$ cat src/rtl/ps2_pkg.sv
// Shared constants, state encodings and frame helpers for the PS/2 keyboard transmitter.
package ps2_pkg;

    localparam logic [7:0] PS2_BREAK_PREFIX = 8'hF0;
    localparam logic [7:0] PS2_EXT_PREFIX   = 8'hE0;
    localparam int unsigned PS2_FRAME_BITS  = 11;

    // One-hot serializer phases
    typedef enum logic [3:0] {
        StIdle = 4'b0001,
        StHi   = 4'b0010,
        StLo   = 4'b0100,
        StGap  = 4'b1000
    } ps2_state_e;

    // One-hot event sequencer states
    typedef enum logic [3:0] {
        KbdIdle  = 4'b0001,
        KbdLoad  = 4'b0010,
        KbdFrame = 4'b0100,
        KbdGap   = 4'b1000
    } kbd_state_e;

    // Bit i is the i-th bit on the wire: start, data LSB first, odd parity, stop.
    function automatic logic [PS2_FRAME_BITS-1:0] ps2_frame(input logic [7:0] d);
        return {1'b1, ~^d, d, 1'b0};
    endfunction

    // Byte at position idx of an event whose last position is last.
    function automatic logic [7:0] ps2_seq_byte(input logic [1:0] idx, input logic [1:0] last,
                                                input logic ext, input logic [7:0] code);
        if (idx == last) begin
            return code;
        end
        if (ext && (idx == 2'd0)) begin
            return PS2_EXT_PREFIX;
        end
        return PS2_BREAK_PREFIX;
    endfunction

endpackage

$ cat src/rtl/ps2_kbd_tx_if.sv
// Key-event handshake and PS/2 line bundle; key_ext exists only with PS2_KBD_TX_EXT_EN.
interface ps2_kbd_tx_if;

    logic       key_valid;
    logic [7:0] key_code;
    logic       key_release;
`ifdef PS2_KBD_TX_EXT_EN
    logic       key_ext;
`endif
    logic       key_ready;
    logic       busy;
    logic       ps2_clk;
    logic       ps2_data;
    logic       byte_sent;

`ifdef PS2_KBD_TX_EXT_EN
    modport master (
        output key_valid, key_code, key_release, key_ext,
        input  key_ready, busy, ps2_clk, ps2_data, byte_sent
    );
    modport slave (
        input  key_valid, key_code, key_release, key_ext,
        output key_ready, busy, ps2_clk, ps2_data, byte_sent
    );
`else
    modport master (
        output key_valid, key_code, key_release,
        input  key_ready, busy, ps2_clk, ps2_data, byte_sent
    );
    modport slave (
        input  key_valid, key_code, key_release,
        output key_ready, busy, ps2_clk, ps2_data, byte_sent
    );
`endif

endinterface

$ cat src/rtl/ps2_frame_ser.sv
// Serializes one byte as an 11-bit PS/2 frame; each half-period lasts CLK_DIV clocks.
module ps2_frame_ser
    import ps2_pkg::*;
#(
    parameter int unsigned CLK_DIV = 50
) (
    input  logic       clk,
    input  logic       rst,
    input  logic       start,
    input  logic [7:0] data,
    output logic       ps2_clk,
    output logic       ps2_data,
    output logic       byte_sent
);

    localparam int unsigned CNT_W = (CLK_DIV > 1) ? $clog2(CLK_DIV) : 1;
    localparam logic [CNT_W-1:0] CNT_LAST = CNT_W'(CLK_DIV - 1);
    localparam logic [3:0] BIT_LAST = 4'(PS2_FRAME_BITS - 1);

    ps2_state_e                  state_q, state_d;
    logic [CNT_W-1:0]            cnt_q, cnt_d;
    logic [3:0]                  bit_idx_q, bit_idx_d;
    logic [PS2_FRAME_BITS-1:0]   frame_q, frame_d;
    logic                        data_q, data_d;
    logic [PS2_FRAME_BITS-1:0]   new_frame;

    assign new_frame = ps2_frame(data);

    always_comb begin
        state_d   = state_q;
        cnt_d     = cnt_q;
        bit_idx_d = bit_idx_q;
        frame_d   = frame_q;
        data_d    = data_q;
        byte_sent = 1'b0;
        unique case (state_q)
            StIdle: begin
                data_d = 1'b1;
                if (start) begin
                    state_d   = StHi;
                    cnt_d     = '0;
                    bit_idx_d = '0;
                    frame_d   = new_frame;
                    data_d    = new_frame[0];
                end
            end
            StHi: begin
                if (cnt_q == CNT_LAST) begin
                    state_d = StLo;
                    cnt_d   = '0;
                end else begin
                    cnt_d = cnt_q + 1'b1;
                end
            end
            StLo: begin
                if (cnt_q == CNT_LAST) begin
                    cnt_d = '0;
                    if (bit_idx_q == BIT_LAST) begin
                        state_d   = StIdle;
                        byte_sent = 1'b1;
                        data_d    = 1'b1;
                    end else begin
                        state_d   = StHi;
                        bit_idx_d = bit_idx_q + 4'd1;
                        // Data changes only on entry to the high phase
                        data_d    = frame_q[bit_idx_q + 4'd1];
                    end
                end else begin
                    cnt_d = cnt_q + 1'b1;
                end
            end
            default: begin
                state_d = StIdle;
                data_d  = 1'b1;
            end
        endcase
    end

    always_ff @(posedge clk) begin
        if (!rst) begin
            state_q   <= StIdle;
            cnt_q     <= '0;
            bit_idx_q <= '0;
            frame_q   <= '0;
            data_q    <= 1'b1;
        end else begin
            state_q   <= state_d;
            cnt_q     <= cnt_d;
            bit_idx_q <= bit_idx_d;
            frame_q   <= frame_d;
            data_q    <= data_d;
        end
    end

    assign ps2_clk  = (state_q != StLo);
    assign ps2_data = data_q;

endmodule

$ cat src/rtl/ps2_kbd_tx.sv
// PS/2 keyboard transmitter: latches key events and sends make/break scancode frames.
// Define PS2_KBD_TX_EXT_EN to add key_ext and the E0 extended-key prefix.
module ps2_kbd_tx
    import ps2_pkg::*;
#(
    parameter int unsigned CLK_DIV    = 50,
    parameter int unsigned GAP_HALVES = 4
) (
    input logic         clk,
    input logic         rst,
    ps2_kbd_tx_if.slave bus
);

`ifdef PS2_KBD_TX_EXT_EN
    localparam int unsigned BIDX_W = 2;
`else
    localparam int unsigned BIDX_W = 1;
`endif
    localparam int unsigned GAP_CYC = GAP_HALVES * CLK_DIV;
    localparam int unsigned GAP_W   = (GAP_CYC > 1) ? $clog2(GAP_CYC) : 1;
    localparam logic [GAP_W-1:0] GAP_LAST = GAP_W'(GAP_CYC - 1);

    kbd_state_e        state_q, state_d;
    logic [BIDX_W-1:0] byte_idx_q, byte_idx_d;
    logic [GAP_W-1:0]  gap_cnt_q, gap_cnt_d;
    logic [7:0]        code_q;
    logic              rel_q;
    logic              ext_en;
    logic              accept;
    logic              start;
    logic              frame_done;
    logic [BIDX_W-1:0] last_idx;
    logic [7:0]        tx_byte;
    logic              ser_clk;
    logic              ser_data;

    assign accept   = (state_q == KbdIdle) && bus.key_valid;
    assign last_idx = BIDX_W'(rel_q) + BIDX_W'(ext_en);
    assign tx_byte  = ps2_seq_byte(2'(byte_idx_d), 2'(last_idx), ext_en, code_q);

    always_comb begin
        state_d    = state_q;
        byte_idx_d = byte_idx_q;
        gap_cnt_d  = gap_cnt_q;
        start      = 1'b0;
        unique case (state_q)
            KbdIdle: begin
                if (bus.key_valid) begin
                    state_d    = KbdLoad;
                    byte_idx_d = '0;
                end
            end
            // Separate load cycle so the latched event is stable when the serializer starts
            KbdLoad: begin
                start   = 1'b1;
                state_d = KbdFrame;
            end
            KbdFrame: begin
                if (frame_done) begin
                    state_d   = KbdGap;
                    gap_cnt_d = '0;
                end
            end
            KbdGap: begin
                if (gap_cnt_q == GAP_LAST) begin
                    gap_cnt_d = '0;
                    if (byte_idx_q == last_idx) begin
                        state_d = KbdIdle;
                    end else begin
                        byte_idx_d = byte_idx_q + 1'b1;
                        start      = 1'b1;
                        state_d    = KbdFrame;
                    end
                end else begin
                    gap_cnt_d = gap_cnt_q + 1'b1;
                end
            end
            default: begin
                state_d = KbdIdle;
            end
        endcase
    end

    always_ff @(posedge clk) begin
        if (!rst) begin
            state_q    <= KbdIdle;
            byte_idx_q <= '0;
            gap_cnt_q  <= '0;
            code_q     <= '0;
            rel_q      <= 1'b0;
        end else begin
            state_q    <= state_d;
            byte_idx_q <= byte_idx_d;
            gap_cnt_q  <= gap_cnt_d;
            if (accept) begin
                code_q <= bus.key_code;
                rel_q  <= bus.key_release;
            end
        end
    end

`ifdef PS2_KBD_TX_EXT_EN
    logic ext_q;

    always_ff @(posedge clk) begin
        if (!rst) begin
            ext_q <= 1'b0;
        end else if (accept) begin
            ext_q <= bus.key_ext;
        end
    end

    assign ext_en = ext_q;
`else
    assign ext_en = 1'b0;
`endif

    ps2_frame_ser #(
        .CLK_DIV(CLK_DIV)
    ) u_ser (
        .clk      (clk),
        .rst      (rst),
        .start    (start),
        .data     (tx_byte),
        .ps2_clk  (ser_clk),
        .ps2_data (ser_data),
        .byte_sent(frame_done)
    );

    assign bus.ps2_clk   = ser_clk;
    assign bus.ps2_data  = ser_data;
    assign bus.byte_sent = frame_done;
    assign bus.key_ready = (state_q == KbdIdle);
    assign bus.busy      = (state_q != KbdIdle);

endmodule

$ cat src/flat_wrapper.sv
// flat-port wrapper written by rule: the top's interface ports become plain ports
module ps2_kbd_tx_flat import ps2_pkg::*;
#(
    parameter int unsigned CLK_DIV    = 50,
    parameter int unsigned GAP_HALVES = 4
)
  (clk, rst, bus_key_valid, bus_key_code, bus_key_release, bus_key_ready, bus_busy, bus_ps2_clk, bus_ps2_data, bus_byte_sent);
  ps2_kbd_tx_if bus_i ();
  input logic clk;
  input logic rst;
  input wire logic [$bits(bus_i.key_valid)-1:0] bus_key_valid;
  input wire logic [$bits(bus_i.key_code)-1:0] bus_key_code;
  input wire logic [$bits(bus_i.key_release)-1:0] bus_key_release;
  output wire logic [$bits(bus_i.key_ready)-1:0] bus_key_ready;
  output wire logic [$bits(bus_i.busy)-1:0] bus_busy;
  output wire logic [$bits(bus_i.ps2_clk)-1:0] bus_ps2_clk;
  output wire logic [$bits(bus_i.ps2_data)-1:0] bus_ps2_data;
  output wire logic [$bits(bus_i.byte_sent)-1:0] bus_byte_sent;
  assign bus_i.key_valid = bus_key_valid;
  assign bus_i.key_code = bus_key_code;
  assign bus_i.key_release = bus_key_release;
  assign bus_key_ready = bus_i.key_ready;
  assign bus_busy = bus_i.busy;
  assign bus_ps2_clk = bus_i.ps2_clk;
  assign bus_ps2_data = bus_i.ps2_data;
  assign bus_byte_sent = bus_i.byte_sent;
  ps2_kbd_tx #(.CLK_DIV(CLK_DIV), .GAP_HALVES(GAP_HALVES)) u_core (.clk(clk), .rst(rst), .bus(bus_i));
endmodule
$ cat config.mk
export PLATFORM = asap7
export DESIGN_NAME = ps2_kbd_tx_flat
export DESIGN_NICKNAME = d
export VERILOG_FILES = /design/src/rtl/ps2_pkg.sv /design/src/rtl/ps2_kbd_tx_if.sv /design/src/rtl/ps2_frame_ser.sv /design/src/rtl/ps2_kbd_tx.sv /design/src/flat_wrapper.sv
export SDC_FILE = /design/constraint.sdc
export NUM_CORES = 1
export LEC_CHECK = 0
export BUFFER_PORTS_ARGS = -buffer_cell BUFx2_ASAP7_75t_R
export CORE_AREA = 1 1 12.1 12.3
export CORNER = BC
export DETAILED_ROUTE_END_ITERATION = 6
export DIE_AREA = 0 0 13.1 13.3
export MAX_ROUTING_LAYER = M5
export PLACE_DENSITY = 0.45
export SLEW_MARGIN = 20
export SYNTH_ARGS = -nofsm -noshare
export SYNTH_HDL_FRONTEND = slang
export SYNTH_SLANG_ARGS = --single-unit
export TNS_END_PERCENT = 20
$ cat constraint.sdc
# times in ps, capacitances in fF
create_clock -name clk -period 560 [get_ports clk]
set_input_delay 112 -clock clk [delete_from_list [all_inputs] [get_ports clk]]
set_output_delay 112 -clock clk [all_outputs]
set_load 2 [all_outputs]
==> results of run 1 <==
-- cells by family after synthesis --
| group | after synthesis | share of synthesized area (%) |
|---|---|---|
| AND/OR/NAND/NOR | 96 | 25.1 |
| buffers and inverters | 47 | 7.09 |
| XOR/XNOR | 12 | 5.32 |
| flip-flops | 46 | 37.1 |
| AO/OA/AOI/OAI | 81 | 25.4 |
-- metrics by stage --
step	area [um^2]	utilization [%]	setup WS (ps)	power, mW
finish	39.8	32.4	223	0.351
global route	39.8	32.4	214	0.363
CTS	39.8	32.4	223	0.355
detailed placement	38.7	31.6	240	0.267
global placement	38.7	31.6	241	0.267
floorplan	36.2	-	296	0.260
-- path summary, 6_finish.rpt --
path / startpoint / end / slack [ps] / depth (start not counted)
worst min-delay path: u_core.u_ser.frame_q[2] / u_core.u_ser.frame_q[2] / 36 / 1
worst max-delay path: u_core.u_ser.bit_idx_q[1] / bus_byte_sent / 223 / 6
worst max register to register: u_core.state_q[3] / u_core.u_ser.frame_q[2] / 316 / 6
worst min register to register: u_core.u_ser.frame_q[2] / u_core.u_ser.frame_q[2] / 36 / 1
-- sequential cells by signal (all words and copies together) (netlist names) --
name	cells
u_core.u_ser.bit_idx_q	4
u_core.rel_q	1
u_core.u_ser.cnt_q	6
u_core.u_ser.ps2_data	1
u_core.state_q	4
u_core.code_q	8
u_core.u_ser.frame_q	10
u_core.u_ser.state_q	3
u_core.gap_cnt_q	8
u_core.byte_idx_q	1
-- metal layers --
metal  wire, um  track usage [%]  part of all wire, %
M5           16             1.54                  2.4
M2          299             11.5                   46
M7            0                -                    0
M3          308             8.99                   47
M6            0                -                    0
M4           31             1.61                  4.7
-- where the power goes --
part | internal (mW) | switching [mW] | total [mW]
Sequential | 0.137 | 0.0114 | 0.149
Combinational | 0.0581 | 0.0546 | 0.113
Clock | 0.0465 | 0.0433 | 0.0898
Total | 0.242 | 0.109 | 0.351
-- cell usage after synthesis, types with 9 or more instances --
| master | n | area [um^2] |
|---|---|---|
| AO21x1 | 19 | 1.66 |
| AND3x1 | 16 | 1.40 |
| INVx1 | 34 | 1.49 |
| DFFHQNx1 | 46 | 13.4 |
| AND2x2 | 12 | 1.05 |
| OA21x2 | 12 | 1.22 |
| BUFx2 | 10 | 0.729 |
| XNOR2x2 | 9 | 1.44 |
| OA211x2 | 16 | 1.87 |
| NOR2x1 | 11 | 0.962 |
| AND4x1 | 10 | 1.02 |
| NAND2x1 | 25 | 2.19 |
-- layout make-up --
cell class	count	area, um^2
well taps	82	2.39
fillers	595	82.8
inverters	35	1.55
multi-input cells	189	20.2
clock buffers	7	0.977
repair buffers	16	1.17
flip-flops and latches	46	13.4
clock inverters	1	0.0729
==> impl_metrics.json, run 1 <==
{
  "async_flop_share_pct": 0,
  "slew-limit-headroom_pct": 63.8,
  "final_common_cell": "DFFHQNx1",
  "grt_max_degree": 42,
  "p_leak_nw": 24.6,
  "status": "completed",
  "core-area_um2": 123,
  "final.setup.tns_ps": 0,
  "fin_hold_ws_ps": 35.9,
  "first_iter_violations": 24,
  "cpMaxStageDelayCell": "DFFHQNx1",
  "slowest_delay_ps": 56,
  "cp_max_fo": 8,
  "arrival_ps": 225,
  "worst-slew-pin-transition_ps": 116,
  "cts_hold_buf": 0,
  "cts-root-buf": "BUFx4",
  "hold_class": "reg -> reg",
  "finalClockSkew_ps": 2.20,
  "synth.yosys.seq_area_share_pct": 37.1,
  "hpwl_um": 468,
  "clock-sinks": 46,
  "cts_setup_buffers": 0,
  "vias_per_cell": 6.40,
  "num_io_pins": 17,
  "layout_common_cells": "DFFHQNx1, INVx1, NAND2x1, AO21x1",
  "rows": 41,
  "yosys_warnings": 1,
  "syn_area_per_cell_um2": 0.128,
  "ir_worst_vdd_v": 0.00239,
  "path_delay_family": "simple AND/OR/NAND/NOR gates",
  "critPathLaunchType": "register",
  "drcViolationCount": 0,
  "grt_pass1_wl_um": 1080,
  "setup_violations": 0,
  "crit_path_end_kind": "output pin",
  "wire_per_inst_um": 1.74,
  "die_x_um": 13.1,
  "drv_slew": 0,
  "ys_dominant_reg_cell": "DFFHQNx1",
  "layout.cells.non_filler": 376,
  "finalHoldViolCount": 0,
  "ys_ff_latch": 46,
  "gr-total-overflow": 0,
  "syn_nets": 294,
  "cp_num_buf_inv": 3,
  "placed_cells": 368,
  "crit_required_ps": 448,
  "area_growth_pct": 9.92,
  "path_cells": "INVx1 > AND4x1 > AND3x1 > NAND2x1 > INVx1 > BUFx2",
  "cts_resized": 0,
  "clk_latency_ps": 44,
  "first_pass_iters": 2,
  "max-clock-path-buffers": 2,
  "cts_made_buffers": 5,
  "htreeDepth": 2,
  "start_util_pct": 29.5,
  "nets": 305,
  "diodes": 0,
  "io_buffer_count": 16,
  "grt_usage_pct": 6.26,
  "rsz0062_at_grt": "no",
  "fin_crit_sh_pct": 60.2,
  "crit_path_frequent_cell": "INVx1",
  "num_vias": 2406,
  "ys_types": 30,
  "clkTransAtPathRegs_ps": 21,
  "fmax_mhz": 2970,
  "wirelength_um": 655,
  "die_height_um": 13.3,
  "grt_pass1_vias": 2277,
  "synthCells": 282,
  "syn_area_um2": 36.2,
  "crit_type": "reg -> out",
  "period_minus_slack_ps": 337,
  "power_density_mw_per_mm2": 8830,
  "drive_gt1_share_pct": 30.3,
  "maxCapViolCount": 0,
  "cts_tree": "done",
  "die_area_um2": 174,
  "ant_nets": 0,
  "gp_congestion": 0.524
}
Note: power is estimated with default switching activity, not from simulation.
==> run 2: changes to the inputs <==
--- a/config.mk
+++ b/config.mk
@@ -11,7 +11,7 @@
 export DETAILED_ROUTE_END_ITERATION = 6
 export DIE_AREA = 0 0 13.1 13.3
 export MAX_ROUTING_LAYER = M5
-export PLACE_DENSITY = 0.45
+export PLACE_DENSITY = 0.47
 export SLEW_MARGIN = 20
 export SYNTH_ARGS = -nofsm -noshare
 export SYNTH_HDL_FRONTEND = slang
==> constraint.sdc (replaced) <==
# times in ps, capacitances in fF
create_clock -name clk -period 307 [get_ports clk]
set_input_delay 61.4 -clock clk [delete_from_list [all_inputs] [get_ports clk]]
set_output_delay 61.4 -clock clk [all_outputs]
set_load 2 [all_outputs]
==> impl_metrics.json, run 2 (synthesized netlist as in run 1, its figures left out) <==
{
  "cts_resized": 0,
  "place_area_um2": 38.9,
  "num_vias": 2412,
  "post-route-util_pct": 32.6,
  "gp_congestion": 0.551,
  "slew-limit-headroom_pct": 77.3,
  "grt_max_degree": 41,
  "finalHoldViolCount": 0,
  "cts_hold_buf": 0,
  "min_delay_path_depth": 2,
  "arrival_ps": 218,
  "grt_usage_pct": 6.43,
  "hold_start": "bus_key_code[6]",
  "largest_reg_flops": 10,
  "drcViolationCount": 0,
  "layout_common_cells": "DFFHQNx1, INVx1, NAND2x1, AO21x1, BUFx2",
  "htreeDepth": 2,
  "clock_power_share_pct": 26.1,
  "die_area_um2": 174,
  "rsz0062_at_grt": "no",
  "worst-slew-pin-transition_ps": 72.6,
  "r2r_slack_ps": 73,
  "status": "completed",
  "diodes": 0,
  "cp_max_fo": 8,
  "max-clock-path-buffers": 2,
  "grt_pass1_wl_um": 1090,
  "first_iter_violations": 43,
  "fmax_mhz": 3580,
  "power_frac_seq_pct": 42.1,
  "p_switching_uw": 200,
  "intPower_uw": 445,
  "clkTransAtPathRegs_ps": 21,
  "min_to": "u_core.code_q[6]",
  "worst_slack_ps": 27.5,
  "maxCapViolCount": 0,
  "wire_per_inst_um": 1.75,
  "design_area_um2": 40.0,
  "start_util_pct": 29.5,
  "route.m4.wl_um": 37,
  "worstReg2RegStart": "u_core.gap_cnt_q[0]",
  "crit_type": "reg -> out",
  "finalClockSkew_ps": 3.05,
  "drive_gt1_share_pct": 30.7,
  "die_height_um": 13.3,
  "crit_required_ps": 246,
  "wl_m2_um": 304,
  "nets": 307,
  "p_comb_share_pct": 31.8,
  "setup_violations": 0,
  "io_buffer_count": 16,
  "sw_frac_of_total_pct": 31.0,
  "clk_latency_ps": 45,
  "top_regs": "u_core.u_ser.frame_q (10), u_core.code_q (8), u_core.gap_cnt_q (8)",
  "crit_path_end_kind": "output pin",
  "first_pass_iters": 4,
  "cts_setup_buffers": 0,
  "dp_slack_ps": 72.5,
  "regMostFlops": "u_core.u_ser.frame_q",
  "worst_r2r_endpoint": "u_core.u_ser.bit_idx_q[2]",
  "ir_worst_vdd_v": 0.00569,
  "power_density_mw_per_mm2": 16100,
  "hold_class": "in -> reg",
  "final.setup.tns_ps": 0,
  "drv_slew": 0,
  "rr_worst_depth": 6,
  "final_common_cell": "DFFHQNx1",
  "cts_tree": "done",
  "grt_pass1_vias": 2290,
  "period_minus_slack_ps": 280,
  "vias_per_cell": 6.38,
  "rows": 41,
  "core-area_um2": 123,
  "hpwl_um": 476,
  "gr-total-overflow": 0,
  "cts-root-buf": "BUFx4",
  "area_growth_pct": 10.5,
  "cts_made_buffers": 5,
  "die_x_um": 13.1,
  "critPathLaunchType": "register",
  "clock-sinks": 46,
  "wirelength_um": 663,
  "p_leak_nw": 24.7,
  "ant_nets": 0,
  "dr_wl_m3_um": 302,
  "num_io_pins": 17,
  "fin_crit_sh_pct": 91.0
}
## run 2: how the worst max path moves through the flow
stage                              start                        end  slack [ps]  cells past startpoint
2_1_floorplan        u_core.gap_cnt_q[1]  u_core.u_ser.bit_idx_q[2]          88                      7
3_3_place_gp         u_core.gap_cnt_q[0]  u_core.u_ser.bit_idx_q[2]          76                      6
3_5_place_dp         u_core.gap_cnt_q[0]  u_core.u_ser.bit_idx_q[3]          73                      6
4_1_cts        u_core.u_ser.bit_idx_q[1]              bus_byte_sent          27                      6
5_1_grt        u_core.u_ser.bit_idx_q[1]              bus_byte_sent          18                      6
6_report       u_core.u_ser.bit_idx_q[1]              bus_byte_sent          27                      6
## run 2: power by group through the flow
stage | sequential (mW) | combinational, mW | clock [mW]
after floorplan | 0.274 | 0.201 | 0
after global placement | 0.281 | 0.206 | 0
after detailed placement | 0.281 | 0.206 | 0
after CTS | 0.272 | 0.207 | 0.173
after global routing | 0.273 | 0.217 | 0.179
final | 0.271 | 0.205 | 0.168
## run 2: layout make-up
type | instances | area, um^2
Inverter | 35 | 1.55
Clock buffer | 7 | 1.02
Sequential cell | 46 | 13.4
Tap cell | 82 | 2.39
Fill cell | 625 | 82.6
Clock inverter | 1 | 0.0729
Multi-Input combinational cell | 189 | 20.2
Timing Repair Buffer | 18 | 1.34
## run 2: per-layer routing
metal,share of wire (%),track usage (%)
M7,0,-
M3,46,8.94
M6,0,-
M2,46,12.0
M5,2.6,1.80
M4,5.6,1.61
## run 2: per-stage QoR
stage / hold WS [ps] / cells / power, mW
floorplan: 33.7 / 282 / 0.475
global placement: 35.5 / 370 / 0.487
detailed placement: 35.5 / 370 / 0.487
CTS: 33.0 / 378 / 0.651
global route: 31.7 / 378 / 0.669
finish: 34.5 / 378 / 0.645
## run 2: critical path, cell delays in order, from the launching register on
cell and delay [ps]:
DFFHQNx1 56, INVx1 26, AND4x1 28, AND3x1 29
NAND2x1 11, INVx1 7, BUFx2 15
==> run 3: changes to the inputs <==
--- a/config.mk
+++ b/config.mk
@@ -11,7 +11,7 @@
 export DETAILED_ROUTE_END_ITERATION = 6
 export DIE_AREA = 0 0 13.1 13.3
 export MAX_ROUTING_LAYER = M5
-export PLACE_DENSITY = 0.47
+export PLACE_DENSITY = 0.6
 export SLEW_MARGIN = 20
 export SYNTH_ARGS = -nofsm -noshare
 export SYNTH_HDL_FRONTEND = slang
==> impl_metrics.json, run 3 (synthesized netlist as in run 1, its figures left out) <==
{
  "cts_resized": 0,
  "start_util_pct": 29.5,
  "grt_pass1_wl_um": 1050,
  "rows": 41,
  "worst_slack_ps": 26.4,
  "grt_max_degree": 24,
  "p_comb_share_pct": 31.5,
  "drive_gt1_share_pct": 30.7,
  "top_layer_used": "M5",
  "crit_path_end_kind": "output pin",
  "ir_worst_vdd_v": 0.00747,
  "cts_hold_buf": 0,
  "crit_type": "reg -> out",
  "fmax_mhz": 3560,
  "critPathLaunchType": "register",
  "arrival_ps": 219,
  "hold_class": "in -> reg",
  "grt_usage_pct": 5.92,
  "setup_violations": 0,
  "cts-root-buf": "BUFx4",
  "wirelength_um": 618,
  "slew-limit-headroom_pct": 80.6,
  "worst-slew-pin-transition_ps": 62.1,
  "sw_frac_of_total_pct": 31.7,
  "regMostFlops": "u_core.u_ser.frame_q",
  "cts_setup_buffers": 0,
  "route.m4.wl_um": 35,
  "num_vias": 2486,
  "period_minus_slack_ps": 281,
  "top_regs": "u_core.u_ser.frame_q (10), u_core.code_q (8), u_core.gap_cnt_q (8)",
  "max-clock-path-buffers": 2,
  "p_leak_nw": 24.8,
  "diodes": 0,
  "die_x_um": 13.1,
  "final.setup.tns_ps": 0,
  "clock_power_share_pct": 26.9,
  "intPower_uw": 445,
  "first_iter_violations": 37,
  "hpwl_um": 451,
  "area_growth_pct": 10.7,
  "crit_required_ps": 246,
  "rsz0062_at_grt": "no",
  "io_buffer_count": 16,
  "cp_max_fo": 8,
  "gr-total-overflow": 0,
  "fin_crit_sh_pct": 91.4,
  "gp_congestion": 0.588,
  "htreeDepth": 2,
  "wire_per_inst_um": 1.63,
  "status": "completed",
  "final_common_cell": "DFFHQNx1",
  "cts_made_buffers": 5,
  "drcViolationCount": 0,
  "cts_tree": "done",
  "drv_slew": 0,
  "clk_latency_ps": 44,
  "largest_reg_flops": 10,
  "layout_common_cells": "DFFHQNx1, INVx1, NAND2x1, AO21x1",
  "power_frac_seq_pct": 41.6,
  "die_height_um": 13.3,
  "wl_m2_um": 286,
  "vias_per_cell": 6.58,
  "power_density_mw_per_mm2": 16300,
  "dp_slack_ps": 73.0,
  "first_pass_iters": 2,
  "finalHoldViolCount": 0,
  "ant_nets": 0,
  "finalClockSkew_ps": 3.06,
  "p_switching_uw": 206,
  "grt_pass1_vias": 2382,
  "nets": 307,
  "dr_wl_m3_um": 284,
  "die_area_um2": 174,
  "clock-sinks": 46,
  "core-area_um2": 123,
  "maxCapViolCount": 0,
  "clkTransAtPathRegs_ps": 22,
  "num_io_pins": 17
}
-- run 3: cell types whose count changed in the layout (fill, tap and decap cells not counted), sizes merged --
cell	before	now
BUF	25	24
INV	36	37
-- run 3: path summary, 6_finish.rpt --
check,startpoint,endpoint,slack (ps),cells after the start
worst max-delay path,u_core.u_ser.bit_idx_q[1],bus_byte_sent,26,6
worst min-delay path,bus_key_code[3],u_core.code_q[3],35,2
worst max register to register,u_core.gap_cnt_q[0],u_core.u_ser.bit_idx_q[2],74,6
worst min register to register,u_core.u_ser.frame_q[1],u_core.u_ser.frame_q[1],36,1
-- run 3: through the flow --
stage               cells  area (um^2)  utilization (%)  hold slack [ps]  power, mW
floorplan             282         36.2                -             33.7      0.475
global placement      370         38.9             31.7             35.6      0.484
detailed placement    370         38.9             31.7             35.6      0.486
CTS                   378         40.1             32.7             34.0      0.654
global route          378         40.1             32.7             32.5      0.672
finish                378         40.1             32.7             34.8      0.651
-- run 3: layer usage --
| metal | track usage (%) | vias to the layer above |
|---|---|---|
| M1 | - | 1010 |
| M2 | 11.5 | 1362 |
| M3 | 8.35 | 99 |
| M4 | 1.49 | 15 |
| M5 | 0.957 | 0 |
| M6 | - | 0 |
| M7 | - | - |
-- run 3: layout make-up --
| cell class | instances | area [um^2] |
|---|---|---|
| Fill cell | 578 | 82.5 |
| Multi-Input combinational cell | 189 | 20.2 |
| Sequential cell | 46 | 13.4 |
| Tap cell | 82 | 2.39 |
| Inverter | 35 | 1.55 |
| Timing Repair Buffer | 18 | 1.34 |
| Clock buffer | 6 | 0.948 |
| Clock inverter | 2 | 0.219 |
-- run 3: worst max-delay path: stages (launching register included) --
cell,delay (ps)
DFFHQNx1,55
INVx1,27
AND4x1,29
AND3x1,29
NAND2x1,12
INVx1,7
BUFx2,15
-- run 3: power by group through the flow --
stage | Clock (mW) | Combinational (mW) | Sequential [mW]
final | 0.175 | 0.205 | 0.271
after global routing | 0.184 | 0.215 | 0.273
after CTS | 0.178 | 0.206 | 0.271
after detailed placement | 0 | 0.205 | 0.281
after global placement | 0 | 0.203 | 0.281
after floorplan | 0 | 0.201 | 0.274
